## config.mk

```make
export PLATFORM = ihp-sg13g2
export DESIGN_NAME = imem_arb
export DESIGN_NICKNAME = d
export VERILOG_FILES = /design/src/rtl/imem_arb.sv
export SDC_FILE = /design/constraint.sdc
export NUM_CORES = 1
export LEC_CHECK = 0
export BUFFER_PORTS_ARGS = -buffer_cell sg13g2_buf_2
export CAP_MARGIN = 15
export CELL_PAD_IN_SITES_DETAIL_PLACEMENT = 1
export CELL_PAD_IN_SITES_GLOBAL_PLACEMENT = 1
export CORE_MARGIN = 35
export CORE_UTILIZATION = 38
export DETAILED_ROUTE_END_ITERATION = 8
export PLACE_DENSITY = 0.87
export REMOVE_ABC_BUFFERS = 1
export SYNTH_ARGS = -nofsm -noshare
export SYNTH_HDL_FRONTEND = slang
export SYNTH_SLANG_ARGS = --single-unit
```

## constraint.sdc

```tcl
create_clock -name clk -period 2.7 [get_ports clk]
set_input_delay 0.135 -clock clk [delete_from_list [all_inputs] [get_ports clk]]
set_output_delay 0.135 -clock clk [all_outputs]
set_load 0.02 [all_outputs]
```

## src/rtl/imem_arb.sv

```systemverilog
// imem_arb: two-port round-robin arbiter in front of a single-port instruction memory.
// Each accepted request runs IDLE->ISSUE->CAPT->RESP, giving a fixed 3-cycle latency.
module imem_arb #(
  parameter int ADDR_WIDTH = 32,
  parameter int DATA_WIDTH = 32,
  parameter int MEM_DEPTH  = 18
) (
  input  logic                  clk,
  input  logic                  rst,
  input  logic                  req0_valid,
  input  logic [ADDR_WIDTH-1:0] req0_addr,
  output logic                  req0_ready,
  output logic                  rsp0_valid,
  output logic [DATA_WIDTH-1:0] rsp0_data,
  output logic                  rsp0_err,
  input  logic                  req1_valid,
  input  logic                  req1_we,
  input  logic [ADDR_WIDTH-1:0] req1_addr,
  input  logic [DATA_WIDTH-1:0] req1_wdata,
  output logic                  req1_ready,
  output logic                  rsp1_valid,
  output logic [DATA_WIDTH-1:0] rsp1_data,
  output logic                  rsp1_err,
  output logic                  mem_en,
  output logic                  mem_we,
  output logic [MEM_DEPTH-1:0]  mem_addr,
  output logic [DATA_WIDTH-1:0] mem_wdata,
  input  logic [DATA_WIDTH-1:0] mem_rdata
);
  typedef enum logic [1:0] {IDLE, ISSUE, CAPT, RESP} state_t;
  state_t state_q, state_d;
  logic last_q, last_d, port_q, port_d, we_q, we_d, fault_q, fault_d;
  logic [MEM_DEPTH-1:0] addr_q, addr_d;
  logic [DATA_WIDTH-1:0] wdata_q, wdata_d, data_q, data_d;
  logic g1, acc, issue;
  logic [ADDR_WIDTH-1:0] sel_addr;
  // Port 1 wins only when alone or when port 0 was granted last.
  assign g1 = req1_valid & (~req0_valid | ~last_q);
  assign req0_ready = (state_q == IDLE) & req0_valid & ~g1;
  assign req1_ready = (state_q == IDLE) & g1;
  assign acc = req0_ready | req1_ready;
  assign sel_addr = g1 ? req1_addr : req0_addr;
  assign issue = (state_q == ISSUE) & ~fault_q;
  assign mem_en = issue;
  assign mem_we = issue & we_q;
  assign mem_addr = issue ? addr_q : '0;
  assign mem_wdata = issue ? wdata_q : '0;
  assign rsp0_valid = (state_q == RESP) & ~port_q;
  assign rsp1_valid = (state_q == RESP) & port_q;
  assign rsp0_data = rsp0_valid ? data_q : '0;
  assign rsp1_data = rsp1_valid ? data_q : '0;
  assign rsp0_err = rsp0_valid & fault_q;
  assign rsp1_err = rsp1_valid & fault_q;
  always_comb begin
    state_d = acc ? ISSUE : state_q == ISSUE ? CAPT : state_q == CAPT ? RESP : IDLE;
    last_d  = acc ? g1 : last_q;
    port_d  = acc ? g1 : port_q;
    we_d    = acc ? g1 & req1_we : we_q;
    addr_d  = acc ? sel_addr[MEM_DEPTH+1:2] : addr_q;
    wdata_d = acc ? (g1 ? req1_wdata : '0) : wdata_q;
    fault_d = acc ? (|sel_addr[1:0]) | (|(sel_addr >> (MEM_DEPTH + 2))) : fault_q;
    data_d  = state_q == CAPT ? ((fault_q | we_q) ? '0 : mem_rdata) : data_q;
  end
  always_ff @(posedge clk or posedge rst) begin
    if (rst) begin
      state_q <= IDLE;
      last_q  <= 1'b1;
      port_q  <= 1'b0;
      we_q    <= 1'b0;
      fault_q <= 1'b0;
      addr_q  <= '0;
      wdata_q <= '0;
      data_q  <= '0;
    end else begin
      state_q <= state_d;
      last_q  <= last_d;
      port_q  <= port_d;
      we_q    <= we_d;
      fault_q <= fault_d;
      addr_q  <= addr_d;
      wdata_q <= wdata_d;
      data_q  <= data_d;
    end
  end
endmodule

```

## ihp-sg13g2_excerpts/config.mk

```make
# From ihp-sg13g2/config.mk (excerpt)
# A value set with ?= is a default, which the design's own settings replace.
export DONT_USE_CELLS += \
sg13g2_lgcp_1 \
sg13g2_sighold \
sg13g2_slgcp_1 \
sg13g2_dfrbp_2
export MIN_ROUTING_LAYER    ?= Metal2
export MAX_ROUTING_LAYER    ?= Metal5
```

## ihp-sg13g2_excerpts/tech.lef

```lef
# From ihp-sg13g2/lef/sg13g2_tech.lef (excerpt)
LAYER Metal1
  TYPE ROUTING ;
  DIRECTION HORIZONTAL ;
  PITCH 0.42 ;
  WIDTH 0.16 ;
END Metal1
LAYER Metal2
  TYPE ROUTING ;
  DIRECTION VERTICAL ;
  PITCH 0.48 ;
  WIDTH 0.20 ;
END Metal2
LAYER Metal3
  TYPE ROUTING ;
  DIRECTION HORIZONTAL ;
  PITCH 0.42 ;
  WIDTH 0.20 ;
END Metal3
LAYER Metal4
  TYPE ROUTING ;
  DIRECTION VERTICAL ;
  PITCH 0.48 ;
  WIDTH 0.20 ;
END Metal4
LAYER Metal5
  TYPE ROUTING ;
  DIRECTION HORIZONTAL ;
  PITCH 0.42 ;
  WIDTH 0.20 ;
END Metal5
# From ihp-sg13g2/lef/sg13g2_stdcell.lef (excerpt)
SITE CoreSite
  CLASS CORE ;
  SIZE 0.48 BY 3.78 ;
END CoreSite
```

## ihp-sg13g2_excerpts/setRC.tcl

```tcl
# From ihp-sg13g2/setRC.tcl (excerpt)
# kohm/um and pF/um, for estimates until the routed wires are extracted.
set_layer_rc -layer Metal2 -resistance 2.53519E-03 -capacitance 1.69121E-04
set_layer_rc -layer Metal3 -resistance 1.54329E-03 -capacitance 1.82832E-04
set_layer_rc -layer Metal4 -resistance 6.31424E-04 -capacitance 1.66454E-04
set_layer_rc -layer Metal5 -resistance 6.84051E-04 -capacitance 8.57431E-05
set_wire_rc -signal -resistance 2.07259E-03 -capacitance 1.73072E-04
set_wire_rc -clock -resistance 2.48603E-03 -capacitance 1.44812E-04
```

## ihp-sg13g2_excerpts/cells.lib

```liberty
/* Excerpt of the cell library that the flow read, with its values unchanged. Cells: for some kinds
   of gate, the type with the most instances after synthesis of run 1. Some cells of the worst setup
   path after synthesis of run 1 are included. Delay tables are given for some arcs of that path.
   The other tables are samples, cut to their first index points. Other cells, attributes and tables
   are omitted. */
/* ihp-sg13g2/lib/sg13g2_stdcell_typ_1p20V_25C.lib */
library (sg13g2_stdcell_typ_1p20V_25C) {
  delay_model : table_lookup;
  capacitive_load_unit (1,pf);
  leakage_power_unit : "1pW";
  time_unit : "1ns";
  voltage_unit : "1V";
  nom_temperature : 25;
  nom_voltage : 1.2;
  operating_conditions (sg13g2_stdcell_typ_1p20V_25C) {
    process : 1;
    temperature : 25;
    voltage : 1.2;
  }
  lu_table_template (TIMING_DELAY_7x7ds1) {
    variable_1 : input_net_transition;
    variable_2 : total_output_net_capacitance;
  }
  power_lut_template (passive_POWER_7x1ds1) {
    variable_1 : input_transition_time;
  }
  cell (sg13g2_and2_1) {
    area : 9.072;
    cell_leakage_power : 137.61;
    pin (X) {
      direction : "output";
      function : "(A*B)";
      max_capacitance : 0.3;
    }
    pin (A) {
      direction : "input";
      capacitance : 0.00254256;
      rise_capacitance : 0.00254437;
      fall_capacitance : 0.00254074;
    }
    pin (B) {
      direction : "input";
      capacitance : 0.00253612;
      rise_capacitance : 0.0025895;
      fall_capacitance : 0.00248274;
    }
  }
  cell (sg13g2_and3_1) {
    area : 12.7008;
    pin (X) {
      direction : "output";
      function : "(A*B*C)";
      max_capacitance : 0.3;
      timing () {
        related_pin : "B";
        timing_sense : positive_unate;
        timing_type : combinational;
        cell_rise (TIMING_DELAY_7x7ds1) {
          index_1 ("0.0186, 0.0966, 0.174, 0.3294, 0.6408, 1.263, 2.5074");
          index_2 ("0.001, 0.0234, 0.039, 0.0648, 0.108, 0.18, 0.3");
          values ( \
            "0.0991048, 0.174572, 0.218677, 0.290269, 0.409874, 0.608918, 0.940411", \
            "0.129781, 0.205969, 0.250111, 0.321909, 0.441341, 0.640349, 0.971786", \
            "0.152556, 0.230409, 0.27465, 0.346648, 0.466386, 0.665333, 0.997062", \
            "0.186527, 0.267492, 0.311633, 0.383739, 0.503387, 0.701837, 1.03332", \
            "0.234867, 0.322889, 0.367178, 0.438386, 0.558913, 0.758174, 1.09012", \
            "0.300565, 0.402416, 0.448567, 0.520572, 0.640538, 0.838875, 1.17102", \
            "0.391261, 0.51569, 0.567002, 0.641074, 0.761564, 0.960369, 1.2917" \
          );
        }
      }
    }
    pin (A) {
      direction : "input";
      capacitance : 0.00253572;
      rise_capacitance : 0.0025286;
      fall_capacitance : 0.00254283;
    }
    pin (B) {
      direction : "input";
      capacitance : 0.00251441;
      rise_capacitance : 0.00255653;
      fall_capacitance : 0.00247229;
    }
    pin (C) {
      direction : "input";
      capacitance : 0.00252248;
      rise_capacitance : 0.00257661;
      fall_capacitance : 0.00246835;
    }
  }
  cell (sg13g2_buf_2) {
    area : 9.072;
    pin (X) {
      direction : "output";
      function : "A";
      max_capacitance : 0.6;
      timing () {
        related_pin : "A";
        timing_sense : positive_unate;
        timing_type : combinational;
        cell_rise (TIMING_DELAY_7x7ds1) {
          index_1 ("0.0186, 0.0966, 0.174, 0.3294, 0.6408, 1.263, 2.5074");
          index_2 ("0.001, 0.0468, 0.078, 0.1296, 0.216, 0.36, 0.6");
          values ( \
            "0.0560683, 0.126202, 0.169967, 0.241918, 0.362315, 0.562233, 0.895548", \
            "0.0935084, 0.164723, 0.20844, 0.280341, 0.400506, 0.601202, 0.934418", \
            "0.117733, 0.190429, 0.234213, 0.306203, 0.42641, 0.626761, 0.960431", \
            "0.152792, 0.229717, 0.272788, 0.344359, 0.46425, 0.664215, 0.997503", \
            "0.200937, 0.287749, 0.330368, 0.401223, 0.520785, 0.719891, 1.05289", \
            "0.26609, 0.368462, 0.411913, 0.48229, 0.601108, 0.800279, 1.13212", \
            "0.354724, 0.48041, 0.528316, 0.600564, 0.719995, 0.917843, 1.24889" \
          );
        }
      }
    }
    pin (A) {
      direction : "input";
      capacitance : 0.00261926;
      rise_capacitance : 0.002663;
      fall_capacitance : 0.00257552;
    }
  }
  cell (sg13g2_dfrbpq_1) {
    area : 48.9888;
    cell_leakage_power : 510.516;
    pin (Q) {
      direction : "output";
      function : "IQ";
      max_capacitance : 0.3;
      timing () {
        related_pin : "CLK";
        timing_sense : non_unate;
        timing_type : rising_edge;
        cell_rise (TIMING_DELAY_7x7ds1) {
          index_1 ("0.0186, 0.0966, 0.174, 0.3294, 0.6408, 1.263, 2.5074");
          index_2 ("0.001, 0.0234, 0.039, 0.0648, 0.108, 0.18, 0.3");
          values ( \
            "0.156312, 0.221556, 0.264872, 0.336742, 0.456284, 0.655461, 0.98727", \
            "0.193883, 0.259702, 0.303134, 0.374646, 0.494267, 0.693571, 1.02603", \
            "0.219552, 0.28525, 0.328671, 0.400172, 0.519756, 0.718981, 1.05283", \
            "0.258003, 0.323679, 0.367198, 0.438686, 0.558207, 0.75734, 1.0894", \
            "0.313349, 0.378983, 0.422406, 0.494019, 0.613563, 0.812697, 1.14462", \
            "0.389671, 0.455303, 0.498808, 0.570266, 0.689911, 0.889149, 1.22102", \
            "0.492522, 0.55849, 0.601935, 0.673454, 0.793027, 0.992345, 1.32417" \
          );
        }
      }
    }
    pin (CLK) {
      direction : "input";
      capacitance : 0.00276968;
      rise_capacitance : 0.00296935;
      fall_capacitance : 0.00253673;
      internal_power () {
        rise_power (passive_POWER_7x1ds1) {
          index_1 ("0.0186, 0.0966");
          values ( \
            "0.0110468, 0.0106605" \
          );
        }
      }
    }
    pin (D) {
      direction : "input";
      capacitance : 0.00141962;
      rise_capacitance : 0.00140953;
      fall_capacitance : 0.00142972;
    }
    pin (RESET_B) {
      direction : "input";
      capacitance : 0.00508666;
      rise_capacitance : 0.00509659;
      fall_capacitance : 0.00507838;
    }
    ff (IQ,IQN) {
      clear : "RESET_B'";
      clocked_on : "CLK";
      next_state : "D";
    }
  }
  cell (sg13g2_inv_1) {
    area : 5.4432;
    cell_leakage_power : 63.0032;
    pin (Y) {
      direction : "output";
      function : "!(A)";
      max_capacitance : 0.3;
    }
    pin (A) {
      direction : "input";
      capacitance : 0.00286745;
      rise_capacitance : 0.0029192;
      fall_capacitance : 0.00281571;
    }
  }
  cell (sg13g2_o21ai_1) {
    area : 9.072;
    cell_leakage_power : 126.64;
    pin (Y) {
      direction : "output";
      function : "!((A1+A2)*B1)";
      max_capacitance : 0.3;
    }
    pin (A1) {
      direction : "input";
      capacitance : 0.00337155;
      rise_capacitance : 0.00346418;
      fall_capacitance : 0.00327892;
    }
    pin (A2) {
      direction : "input";
      capacitance : 0.0033406;
      rise_capacitance : 0.00352754;
      fall_capacitance : 0.00315366;
    }
    pin (B1) {
      direction : "input";
      capacitance : 0.00320963;
      rise_capacitance : 0.00329962;
      fall_capacitance : 0.00311964;
    }
  }
}
```

# ---- Yosys cells after proc, flatten, opt, wreduce, memory -nomap -nowiden
# Index checks and enable logic that the tools add are counted.
dict set report word_totals {
  ff_bits 88
  word_cells 44
}
dict set report classes {
  n_bitwise 20
  reduce_logical 3
  eq_ne 3
  n_mux 10
}
# operator n
set ops {}
lappend ops {{$mux W32} 6}
lappend ops {{$mux W18} 1}
lappend ops {{$reduce_or A12 Y1} 1}
lappend ops {{$and A1 B1 Y1} 11}
lappend ops {{$mux W2} 3}
lappend ops {{$not A1 Y1} 5}
lappend ops {{$eq A2 B2 Y1 const B} 2}
lappend ops {{$or A1 B1 Y1} 4}
lappend ops {{$eq A2 B1 Y1 const B} 1}
lappend ops {{$logic_not A2 Y1} 1}
lappend ops {{$reduce_or A2 Y1} 1}

# ---- Longest topological paths before layout
# Gate-level depths: netlist of run 1.
dict set report logic_depth {
  depth_word 7
  mapped_depth 7
  depth_no_buf 4
}

# ---- Least setup slack after synthesis of run 1
# No wires, ideal clock.
dict set report synth_path {
  path_kind {reg2out}
  from {register state_q[1]}
  to {output rsp1_data[22]}
  required_time_ns 2.565
  path_stages_with_launch 5
  setup_slack_ns 1.814
  n_path_buf 2
  t_arrival_ns 0.751
  path_cell_list {dfrbpq_1 > and3_1 > buf_1 > buf_2 > and2_1}
}
dict set report synth_via {
  elab_chain_cells 3
}
# item line
set synth_lines {}
lappend synth_lines {{start: declaration} 31} ;# state_t state_q, state_d;
lappend synth_lines {{start signal: assignment} 75} ;# state_q <= state_d;
lappend synth_lines {{$eq A2 B2 Y1} 49} ;# assign rsp1_valid = (state_q == RESP) & port_q;
lappend synth_lines {{$and A1 B1 Y1} 49}
lappend synth_lines {{net rsp1_valid} 21} ;# output logic rsp1_valid,
lappend synth_lines {{$mux W32} 51} ;# assign rsp1_data = rsp1_valid ? data_q : '0;
lappend synth_lines {{end: declaration} 22} ;# output logic [DATA_WIDTH-1:0] rsp1_data,
# The timed path passes the listed nets, and every way through them passes these cells.

# ---- Worst setup path after layout of run 1
dict set report layout_path {
  from {register state_q[1]}
  to {output mem_wdata[24]}
}
dict set report layout_via {
  elab_chain_cells 3
}
# item line
set layout_lines {}
lappend layout_lines {{$eq A2 B1 Y1} 43} ;# assign issue = (state_q == ISSUE) & ~fault_q;
lappend layout_lines {{$and A1 B1 Y1} 43}
lappend layout_lines {{$mux W32} 47} ;# assign mem_wdata = issue ? wdata_q : '0;
lappend layout_lines {{end: declaration} 27} ;# output logic [DATA_WIDTH-1:0] mem_wdata,
# Every way passes these cells.

# ---- Use of the excerpt's cells after synthesis of run 1
# cell_type n total_area_um2
set synth_cell_usage {}
lappend synth_cell_usage {and2_1 117 1061.4}
lappend synth_cell_usage {o21ai_1 117 1061.4}
lappend synth_cell_usage {dfrbpq_1 88 4311.0}
lappend synth_cell_usage {inv_1 67 364.7}
lappend synth_cell_usage {buf_2 30 272.2}
lappend synth_cell_usage {and3_1 2 25.4}
lappend synth_cell_usage {{types not in the excerpt (18)} 137 1404.3}
lappend synth_cell_usage {{all cells} 558 8500.5}

# ---- Cell delays on the worst setup path before layout of run 1
# No wires, ideal clock.
dict set report synth_launch {
  path_kind {reg2out}
  launch_clk_at_ns 0.0000
}
# cell_type pins edge_in_out input_transition_ns load_cap_pF cell_delay_ns out_arrival_ns
set synth_arcs {}
lappend synth_arcs {dfrbpq_1 CLK->Q rise->rise 0.0000 0.0192 0.2002 0.2002}
lappend synth_arcs {and3_1 B->X rise->rise 0.0869 0.0023 0.1304 0.3305}
lappend synth_arcs {buf_1 A->X rise->rise 0.0309 0.0184 0.1058 0.4363}
lappend synth_arcs {buf_2 A->X rise->rise 0.0838 0.0433 0.1530 0.5893}
lappend synth_arcs {and2_1 B->X rise->rise 0.0978 0.0200 0.1612 0.7505}
dict set report synth_capture {
  t_arrival_ns 0.7505
  required_time_ns 2.5650
  setup_slack_ns 1.8145
}

==> metrics.md, run 1 <==
| Metric | Value |
|---|---|
| Outcome | `finished with violations` |
| Violated checks | `max-fanout violations` |
| Final Power | `4.47 mW` |
| Endpoint, Worst Hold | `data_q[31]$_DFFE_PP0P_` |
| Congestion Overflow GR | `0` |
| Worst setup SP type | `register` |
| WS Path Type | `register to output port` |
| CTS Buf Count | `17` |
| Final #Nets | `991` |
| DRT Wirelength | `30400 um` |
| Postcts setup bufs | `0` |
| CTS tree | `built` |
| Worst EP arrival | `1.57 ns` |
| Setup TNS | `0 ns` |
| Main synth FF type | `dfrbpq_1` |
| Max-Cap Viols | `0` |
| Worst flop-to-flop path endpoint | `wdata_q[15]$_DFFE_PP0P_` |
| Endpoints failing setup | `0` |
| Max-fanout violation count | `1` |
| Fin. Hold Viols | `0` |
| Cell Pwr Density | `385 nW/um^2` |
| Reg2reg setup slack | `1.30 ns` |
| Netlist cell types | `24` |
| Max clock buf depth | `2` |
| Rel. slew slack | `85.3%` |
| Sink Count | `88` |
| Drc violations | `0` |
| Crit-path leading delay family | `buffers and inverters` |
| Fin cells | `864` |
| Worst Tran Pin Value | `0.369 ns` |
| Critical Path Slowest Stage Cell | `dfrbpq_1` |
| Post-Synthesis Cells | `558` |
| Dominant cells by area after synthesis | `dfrbpq_1 (51%), and2_1 (12%), o21ai_1 (12%)` |
| Area growth from synthesis to layout | `36.6%` |
| Reg2Reg Depth | `6` |
| Area of the die | `48200 um^2` |
| Die Height | `220 um` |
| Buffer and inverter count on the worst path | `4` |
| CP Capture Type | `output port` |
| Tapcell count | `0` |
| Max stage delay on crit path | `0.22 ns` |
| Seq/Total Area, Yosys | `50.7%` |
| Largest net degree at the start of global routing | `17` |
| Max Clock Skew | `0.00778 ns` |
| Diode count | `0` |
| Vias/cell | `5.76` |
| Post-route clock period utilization | `63.2%` |
| Cell mode on critical path | `buf_1` |
| Num rows | `38` |
| WP data required | `2.57 ns` |
| Final Max Tran Viols | `0` |
| HP Start | `mem_rdata[31]` |
| Flops & latches, synth | `88` |
| Crit. Startpoint | `state_q[1]$_DFF_PP0_` |
| Clock H-tree levels | `4` |
| I/O pin count | `255` |
| Yosys synthesis warning count | `1` |
| Mean Syn Cell Area | `15.2 um^2` |
| Initial antenna violation count | `0` |
| Share of cells above drive strength 1 | `31.8%` |
| Hold_buf cts | `1` |
| Placer congestion estimate | `0.602` |
| Cts repair resizes | `0` |
| VDD IR max | `4.46 mV` |
| DP Wirelength | `26100 um` |
| Clk Latency, worst-skew pair | `0.29 ns` |
| Core Footprint | `21400 um^2` |
| Pre-antenna DRT Iters | `4` |
| Pleak | `601 nW` |
| Final min period | `1.71 ns` |
| First-pass GRT wire length | `43200 um` |
| Clock root cell | `buf_8` |
| Metal4 wire length | `758 um` |
| Synth cell count leaders | `and2_1 (117), o21ai_1 (117), dfrbpq_1 (88)` |
| Hold Path Stages | `3` |
| Top cell type's share of synthesized area | `50.7%` |
| DR WL/cell | `35.2 um` |
| Starting Density | `39.6%` |
| Detailed-routing wirelength on Metal2 | `18200 um` |
| Vias in the first global route | `5215` |
| Clk slew on worst S/H paths | `0.03 ns` |
| Critical Path, Cell by Cell | `nand2b_1 -> nor2_1 -> buf_1 -> buf_1 -> buf_1 -> and2_1 -> buf_2` |
| ANT nets after route | `0` |
| R2R Path Start | `state_q[0]$_DFF_PP0_` |
| RSZ-0062 raised after global routing | `no` |
| F_max | `0.586 GHz` |
| DRT iter0 DRCs | `286` |
| Post-synth top area cell | `dfrbpq_1` |
| Hold Path Class | `primary input to register` |
| Tot GR Track Use | `8.15%` |
| CP max FO | `8` |
| Chip Width | `220 um` |
| PortBufs | `254` |
| Inst Count DP | `835` |
| Routed length on Metal3 | `11500 um` |
| Synth Cell Area | `8500 um^2` |
| Vias post-DR | `4974` |
-- power by group --
group / switching (mW) / internal, mW
Combinational: 0.539 / 0.278
Sequential: 0.121 / 2.22
Clock: 0.418 / 0.894
Total: 1.08 / 3.40
-- area by class of cell --
class | count | area, um^2
Clock inverter | 8 | 43.5
Multi-Input combinational cell | 351 | 3220
Fill cell | 1553 | 9830
Timing Repair Buffer | 332 | 2910
Inverter | 68 | 372
Sequential cell | 88 | 4310
Clock buffer | 17 | 749
-- worst register-to-register path, stage delays in order (launching register included) --
cell and delay, ns:
dfrbpq_1 0.22, nor2_2 0.19, nand3_1 0.22, buf_1 0.20, buf_1 0.15, buf_1 0.16
o21ai_1 0.12
-- state kept, by name, indices dropped and copies added (netlist names) --
register,count
state_q,2
port_q,1
we_q,1
last_q,1
wdata_q,32
data_q,32
addr_q,18
fault_q,1
-- worst max-delay path by stage --
stage / to / slack (ns) / depth (start not counted)
5_1_grt: mem_wdata[24] / 0.82 / 7
3_5_place_dp: mem_wdata[24] / 1.27 / 7
6_report: mem_wdata[24] / 0.99 / 7
3_3_place_gp: mem_wdata[13] / 1.33 / 7
4_1_cts: mem_wdata[24] / 0.94 / 7
2_1_floorplan: fault_q$_DFFE_PP0P_ / 0.68 / 4
-- kinds of logic after synthesis --
kind of cell | after synthesis | synth area share (%)
simple gates | 230 | 24.9
flops | 88 | 50.7
compound gates | 121 | 13.0
buf+inv | 119 | 11.4
-- layer usage --
layer	global-route usage, %	part of all wire, %
Metal2	22.6	60
Metal3	11.0	38
Metal4	0.178	2.5
Metal5	0	0
-- metrics by stage --
step / worst slack [ns] / hold WS [ns] / instance area, um^2 / util (%)
CTS: 0.941 / 0.000544 / 11600 / 53.9
floorplan: 0.681 / 0.245 / 7910 / -
global route: 0.819 / 0.0000720 / 11600 / 54.1
global placement: 1.33 / 0.278 / 10800 / 50.1
finish: 0.992 / 0.0144 / 11600 / 54.1
detailed placement: 1.27 / 0.286 / 10800 / 50.1
-- cells in the final DEF (no fill, tap or decap), drive strengths merged --
cell         count
a21oi            2
dlygate4sd3      4
a221oi           1
buf            345
or2              2
or3              1
and3             2
nand2           36
nand2b           3
dfrbpq          88
and2           117
nand4           36
nor2             6
nand3           19
and4             2
nor4             6
inv             76
o21ai          117
a21o             1
Note: power is estimated with default switching activity, not from simulation.
==> run 2, diff against run 1 <==
--- a/config.mk
+++ b/config.mk
@@ -10,9 +10,9 @@
 export CELL_PAD_IN_SITES_DETAIL_PLACEMENT = 1
 export CELL_PAD_IN_SITES_GLOBAL_PLACEMENT = 1
 export CORE_MARGIN = 35
-export CORE_UTILIZATION = 38
+export CORE_UTILIZATION = 32
 export DETAILED_ROUTE_END_ITERATION = 8
-export PLACE_DENSITY = 0.87
+export PLACE_DENSITY = 0.78
 export REMOVE_ABC_BUFFERS = 1
 export SYNTH_ARGS = -nofsm -noshare
 export SYNTH_HDL_FRONTEND = slang
==> constraint.sdc (replaced) <==
create_clock -name clk -period 1.4 [get_ports clk]
set_input_delay 0.07 -clock clk [delete_from_list [all_inputs] [get_ports clk]]
set_output_delay 0.07 -clock clk [all_outputs]
set_load 0.02 [all_outputs]
==> run 2 against run 1 <==
First-iteration DRC count increased by 7.7%. Non-clock buffer count increased by 112. Critical path type is now register to register. The flow still finishes with violations (max-fanout violations). Register-to-register slack got worse by 1.2 ns. Critical endpoint is now addr_q[6]$_DFFE_PP0P_. Cell area increased by 16%.
==> metrics.md, run 2 (synthesized netlist as in run 1, its figures left out) <==
| Metric | Value |
|---|---|
| Outcome | `finished with violations` |
| Violated checks | `max-fanout violations` |
| Chip Width | `233 um (+6.1%)` |
| Final #Nets | `1103 (+11%)` |
| DP Wirelength | `25700 um (-1.5%)` |
| Routing usage on Metal3 | `11.3% (+0.32 points)` |
| Max stage delay on crit path | `0.39 ns (+0.17 ns)` |
| Pleak | `793 nW (+32%)` |
| Sink Count | `88 (unchanged)` |
| Clk Latency, worst-skew pair | `0.30 ns (about the same)` |
| Most frequent cells in the layout | `buf_2 (270), o21ai_1 (117), and2_1 (117)` |
| Vias post-DR | `5591 (+12%)` |
| Rel. slew slack | `90.3% (+5.0 points)` |
| Endpoints failing setup | `0 (unchanged)` |
| Fin cells | `976 (+13%)` |
| R2R Path Start | `state_q[0]$_DFF_PP0_` |
| F_max | `0.752 GHz` |
| Endpoint, Worst Hold | `addr_q[9]$_DFFE_PP0P_` |
| I/O pin count | `255 (unchanged)` |
| Tot GR Track Use | `8.15% (about the same)` |
| Fin. Hold Viols | `0 (unchanged)` |
| Pre-antenna DRT Iters | `5 (+1)` |
| WHS | `0.0277 ns (+0.0133 ns)` |
| Worst Tran Pin Value | `0.244 ns (-0.125 ns)` |
| Largest net degree at the start of global routing | `17 (unchanged)` |
| Starting Density | `32.9% (-6.7 points)` |
| Setup TNS | `0 ns (unchanged)` |
| CP max FO | `8 (unchanged)` |
| Post-route clock period utilization | `95.0%` |
| Clock root cell | `buf_8` |
| Worst setup SP type | `register` |
| Most common cell after layout, fill and taps aside | `buf_2` |
| Inst Count DP | `847 (+1.4%)` |
| Congestion Overflow GR | `0 (unchanged)` |
| Sequential Area | `4310 um^2 (unchanged)` |
| Area growth from synthesis to layout | `58.2%` |
| Placer congestion estimate | `0.588 (-2.4%)` |
| ANT nets after route | `0 (unchanged)` |
| Vias in the first global route | `5754 (+10%)` |
| GR Util Metal4 | `0.431% (+0.25 points)` |
| DRT Wirelength | `34900 um (+15%)` |
| Routing usage on Metal2 | `22.0% (-0.63 points)` |
| PortBufs | `254 (unchanged)` |
| GRT busiest layer | `Metal2` |
| Reg2reg setup slack | `0.07 ns (-1.23 ns)` |
| WP data required | `1.58 ns (-0.99 ns)` |
| Max Clock Skew | `0.0107 ns (+0.00291 ns)` |
| Max-fanout violation count | `1 (unchanged)` |
| Critical Path Slowest Stage Cell | `dlygate4sd3_1` |
| Worst flop-to-flop path endpoint | `addr_q[6]$_DFFE_PP0P_` |
| Share of cells above drive strength 1 | `31.0% (-0.78 points)` |
| HP Start | `req0_addr[11]` |
| Tapcell count | `0 (unchanged)` |
| Cell Pwr Density | `669 nW/um^2 (+74%)` |
| Place WS | `0.143 ns (-1.12 ns)` |
| DR WL/cell | `35.8 um (+1.6%)` |
| Num rows | `42 (+11%)` |
| Area of the die | `54300 um^2 (+13%)` |
| DRT iter0 DRCs | `308 (+7.7%)` |
| Placed Area | `10900 um^2 (+1.5%)` |
| Hold Path Stages | `3 (unchanged)` |
| CTS Buf Count | `17 (unchanged)` |
| Metal4 wire length | `1830 um (+140%)` |
| Clock H-tree levels | `4 (unchanged)` |
| Routed length on Metal3 | `13600 um (+18%)` |
| Die Height | `233 um (+6.1%)` |
| Max-Cap Viols | `0 (unchanged)` |
| WS Path Type | `register to register` |
| Critical Path, Cell by Cell | `or2_2 -> buf_1 -> o21ai_1 -> nand3_1 -> dlygate4sd3_1` |
| Initial antenna violation count | `0 (unchanged)` |
| Biggest regs | `data_q: 32 flops, wdata_q: 32 flops, addr_q: 18 flops` |
| Reg2Reg Depth | `5 (-1)` |
| Final core utilization | `52.1% (-2.1 points)` |
| Detailed-routing wirelength on Metal2 | `19500 um (+7.3%)` |
| RSZ-0062 raised after global routing | `no` |
| FILL cells | `1785 (+15%)` |
| VDD IR max | `16.7 mV (+270%)` |
| CTS tree | `built` |
| First-pass GRT wire length | `48600 um (+12%)` |
| CP Capture Type | `register` |
| Worst setup margin | `0.0702 ns (-0.922 ns)` |
| Final min period | `1.33 ns` |
| Clk slew on worst S/H paths | `0.03 ns (about the same)` |
| Diode count | `0 (unchanged)` |
| Drc violations | `0 (unchanged)` |
| Hold Path Class | `primary input to register` |
| Vias/cell | `5.73 (-0.49%)` |
| Post-route cell area | `13400 um^2 (+16%)` |
| Max clock buf depth | `2 (unchanged)` |
| Core Footprint | `25800 um^2 (+20%)` |
| Final Power | `9.00 mW (+100%)` |
| Final Max Tran Viols | `0 (unchanged)` |
| Worst EP arrival | `1.51 ns (-0.06 ns)` |
| Footprint of the multi-input gates | `3230 um^2 (+0.28%)` |
## run 2: changes by cell type in the layout (fill, tap and decap cells not counted), sizes merged
cell	delta
dlygate4sd3	+95
buf	+17
## run 2: what timing repair did
action                     4_1_cts  5_1_grt
setup buffers                    2        3
setup endpoints to repair       68       46
pin swaps                        1        1
hold buffers                    99        0
hold endpoints to repair        82        0
resized for setup                3       12
## run 2: layout make-up
class | instances | share of cell area, %
inverter | 68 | 2.77
clock buffer | 17 | 5.57
clock inverter | 8 | 0.324
timing repair buffer | 444 | 35.2
sequential | 88 | 32.1
multi-input combinational | 351 | 24.0
## run 2: layer usage
metal   part of all wire, %  vias up
Metal1                    -     2725
Metal2                   56     2699
Metal3                   39      167
Metal4                  5.2        0
Metal5                    0        -
## run 2: worst max path at each step
stage	startpoint	end	slack (ns)	cells past startpoint
after floorplan	state_q[0]$_DFF_PP0_	fault_q$_DFFE_PP0P_	-0.62	4
after global placement	state_q[1]$_DFF_PP0_	mem_wdata[18]	0.21	6
after detailed placement	state_q[1]$_DFF_PP0_	mem_wdata[3]	0.14	6
after CTS	state_q[1]$_DFF_PP0_	mem_addr[15]	0.01	6
after global routing	state_q[1]$_DFF_PP0_	mem_wdata[9]	0.0006	7
final	state_q[0]$_DFF_PP0_	addr_q[6]$_DFFE_PP0P_	0.07	5
## run 2: worst max-delay path, delay by kind of cell, from the launching register on
kind | cells | cell delay, ns
and+or+nand+nor | 2 | 0.30
AOI/OAI and AO/OA | 1 | 0.14
buffers and inverters | 2 | 0.55
DFF | 1 | 0.22
## run 2: power by group
part           switching (mW)  internal, mW
Sequential              0.242          4.29
Clock                   0.829          1.73
Combinational            1.12         0.790
Total                    2.19          6.81
==> run 3, diff against run 2 <==
--- a/config.mk
+++ b/config.mk
@@ -10,9 +10,9 @@
 export CELL_PAD_IN_SITES_DETAIL_PLACEMENT = 1
 export CELL_PAD_IN_SITES_GLOBAL_PLACEMENT = 1
 export CORE_MARGIN = 35
-export CORE_UTILIZATION = 32
+export CORE_UTILIZATION = 38
 export DETAILED_ROUTE_END_ITERATION = 8
-export PLACE_DENSITY = 0.78
+export PLACE_DENSITY = 0.87
 export REMOVE_ABC_BUFFERS = 1
 export SYNTH_ARGS = -nofsm -noshare
 export SYNTH_HDL_FRONTEND = slang
==> constraint.sdc (replaced) <==
create_clock -name clk -period 1.55 [get_ports clk]
set_input_delay 0.0775 -clock clk [delete_from_list [all_inputs] [get_ports clk]]
set_output_delay 0.0775 -clock clk [all_outputs]
set_load 0.02 [all_outputs]
==> run 3 against run 2 <==
The run still ends with max-fanout violations unresolved. Critical path depth is 1 higher. Combinational power hardly changed. Sequential cell count stayed put. Clock power is 9.8% lower. Via count is 4.2% higher. Sequential share of layout area is 0.74 points higher. Die area is 11% lower. Worst setup slack worse by 0.026 ns. Largest cell class unchanged.
==> metrics.md, run 3 (synthesized netlist as in run 1, its figures left out) <==
| Metric | Value |
|---|---|
| Violated checks | `max-fanout violations` |
| Routing usage on Metal2 | `27.3% (+5.4 points)` |
| Max-fanout violation count | `1 (unchanged)` |
| Critical Path, Cell by Cell | `or2_2 -> buf_2 -> buf_2 -> o21ai_1 -> nand3_1 -> dlygate4sd3_1` |
| ANT nets after route | `0 (unchanged)` |
| Drc violations | `0 (unchanged)` |
| DP Wirelength | `26400 um (+2.7%)` |
| Share of cells above drive strength 1 | `30.4% (-0.69 points)` |
| Endpoint, Worst Hold | `addr_q[6]$_DFFE_PP0P_` |
| First-pass GRT wire length | `50800 um (+4.5%)` |
| Most frequent cells in the layout | `buf_2 (266), o21ai_1 (117), and2_1 (117)` |
| Clk Latency, worst-skew pair | `0.29 ns (about the same)` |
| R2R Path Start | `state_q[1]$_DFF_PP0_` |
| Vias in the first global route | `5847 (+1.6%)` |
| DRT Wirelength | `36700 um (+4.9%)` |
| VDD IR max | `5.47 mV (-67%)` |
| Worst Tran Pin Value | `0.346 ns (+0.102 ns)` |
| Clock H-tree levels | `4 (unchanged)` |
| Fin. Hold Viols | `0 (unchanged)` |
| CP Capture Type | `register` |
| Most common cell after layout, fill and taps aside | `buf_2` |
| CP max FO | `8 (unchanged)` |
| GRT busiest layer | `Metal2` |
| Initial antenna violation count | `2 (+2)` |
| Post-route clock period utilization | `97.1% (+2.1 points)` |
| Biggest regs | `data_q: 32 flops, wdata_q: 32 flops, addr_q: 18 flops` |
| PortBufs | `254 (unchanged)` |
| F_max | `0.664 GHz (-12%)` |
| Clock root cell | `buf_8` |
| Num rows | `38 (-9.5%)` |
| Vias/cell | `6.05 (+5.7%)` |
| Max stage delay on crit path | `0.42 ns (+0.03 ns)` |
| Sink Count | `88 (unchanged)` |
| Crit. Startpoint | `state_q[1]$_DFF_PP0_` |
| Area growth from synthesis to layout | `54.6%` |
| Congestion Overflow GR | `0 (unchanged)` |
| Inst Count DP | `849 (+0.24%)` |
| Crit-path leading delay family | `buffers and inverters` |
| Placer congestion estimate | `0.600 (+2.1%)` |
| Final #Nets | `1089 (-1.3%)` |
| Tot GR Track Use | `9.65% (+1.5 points)` |
| GR Util Metal4 | `1.17% (+0.74 points)` |
| Worst flop-to-flop path endpoint | `addr_q[2]$_DFFE_PP0P_` |
| Tapcell count | `0 (unchanged)` |
| Final min period | `1.51 ns (+0.176 ns)` |
| Endpoints failing setup | `0 (unchanged)` |
| Core Footprint | `21400 um^2 (-17%)` |
| Hold Path Class | `primary input to register` |
| Routing usage on Metal3 | `11.9% (+0.53 points)` |
| Setup TNS | `0 ns (unchanged)` |
| Max clock buf depth | `2 (unchanged)` |
| Largest net degree at the start of global routing | `17 (unchanged)` |
| I/O pin count | `255 (unchanged)` |
| Pre-antenna DRT Iters | `5 (unchanged)` |
| Clk slew on worst S/H paths | `0.03 ns (about the same)` |
| WP data required | `1.72 ns (+0.14 ns)` |
| Starting Density | `39.6% (+6.7 points)` |
| Outcome | `finished with violations` |
| Rel. slew slack | `86.2% (-4.1 points)` |
| Final Max Tran Viols | `0 (unchanged)` |
| DR WL/cell | `38.1 um (+6.5%)` |
| Buffer and inverter count on the worst path | `3 (+1)` |
| CTS tree | `built` |
| Worst setup SP type | `register` |
| Fin cells | `962 (-1.4%)` |
| Chip Width | `220 um (-5.8%)` |
| RSZ-0062 raised after global routing | `yes` |
| Critical Path Slowest Stage Cell | `dlygate4sd3_1` |
| Reg2Reg Depth | `6 (+1)` |
| Cell mode on critical path | `buf_2` |
| Reg2reg setup slack | `0.04 ns (-0.03 ns)` |
| Postcts setup bufs | `0 (-2)` |
| Vias post-DR | `5824 (+4.2%)` |
| WS Path Type | `register to register` |
| Die Height | `220 um (-5.8%)` |
| Diode count | `0 (unchanged)` |
| HP Start | `req1_addr[8]` |
| CTS Buf Count | `17 (unchanged)` |
| Hold Path Stages | `3 (unchanged)` |
| Max-Cap Viols | `0 (unchanged)` |
| Worst EP arrival | `1.68 ns (+0.17 ns)` |
| Area of the die | `48200 um^2 (-11%)` |
| Max Clock Skew | `0.00512 ns (-0.00557 ns)` |
| Cell Pwr Density | `635 nW/um^2 (-5.2%)` |
| DRT iter0 DRCs | `413 (+34%)` |
| Pleak | `527 nW (-33%)` |
run 3: cell types whose count changed in the layout (fill, tap and decap cells not counted), sizes merged:
| cell | delta |
|---|---|
| dlygate4sd3 | -11 |
| buf | -3 |
run 3: through the flow:
| stage | total power [mW] | hold slack [ns] | utilization [%] | area [um^2] | setup slack (ns) |
|---|---|---|---|---|---|
| 6_report | 8.34 | 0.0129 | 61.3 | 13100 | 0.0446 |
| 5_1_grt | 8.64 | 0.00779 | 61.3 | 13100 | -0.0348 |
| 4_1_cts | 8.19 | 0.00141 | 61.1 | 13100 | 0.0311 |
| 3_5_place_dp | 5.57 | 0.258 | 50.8 | 10900 | 0.349 |
| 3_3_place_gp | 5.44 | 0.254 | 50.8 | 10900 | 0.434 |
| 2_1_floorplan | 4.81 | 0.188 | - | 7910 | -0.469 |
run 3: worst max path at each step:
stage,slack (ns),cells past startpoint,to
finish,0.04,6,addr_q[2]$_DFFE_PP0P_
CTS,0.03,5,rsp0_data[21]
detailed placement,0.35,5,rsp0_data[21]
global route,-0.03,6,addr_q[2]$_DFFE_PP0P_
floorplan,-0.47,4,fault_q$_DFFE_PP0P_
global placement,0.43,5,wdata_q[1]$_DFFE_PP0P_
run 3: report_power, final:
part           internal (mW)  total (mW)  switching [mW]
Combinational          0.804        1.91            1.11
Clock                   1.56        2.31           0.751
Sequential              3.88        4.12           0.246
run 3: area by class of cell:
cell class                 instances  area (um^2)
multi-input combinational        351         3230
fill                            1472         8300
inverter                          68          372
clock buffer                      17          749
sequential                        88         4310
clock inverter                     8         43.5
timing repair buffer             430         4440
run 3: worst register-to-register path: stages (launching register included):
cell and delay (ns):
dfrbpq_1 0.22, or2_2 0.21, buf_2 0.15, buf_2 0.15, o21ai_1 0.15, nand3_1 0.10
dlygate4sd3_1 0.42
run 3: repair_timing:
action | CTS | global route
gates resized for setup | 0 | 9
endpoints found under the hold margin | 76 | 1
setup endpoints to repair | 0 | 42
hold buffers | 86 | 2
run 3: layer usage:
layer   vias to the layer above  wire length [um]
Metal5                        -                 0
Metal4                        0              2570
Metal3                      257             12800
Metal2                     2872             21300
Metal1                     2695                 -
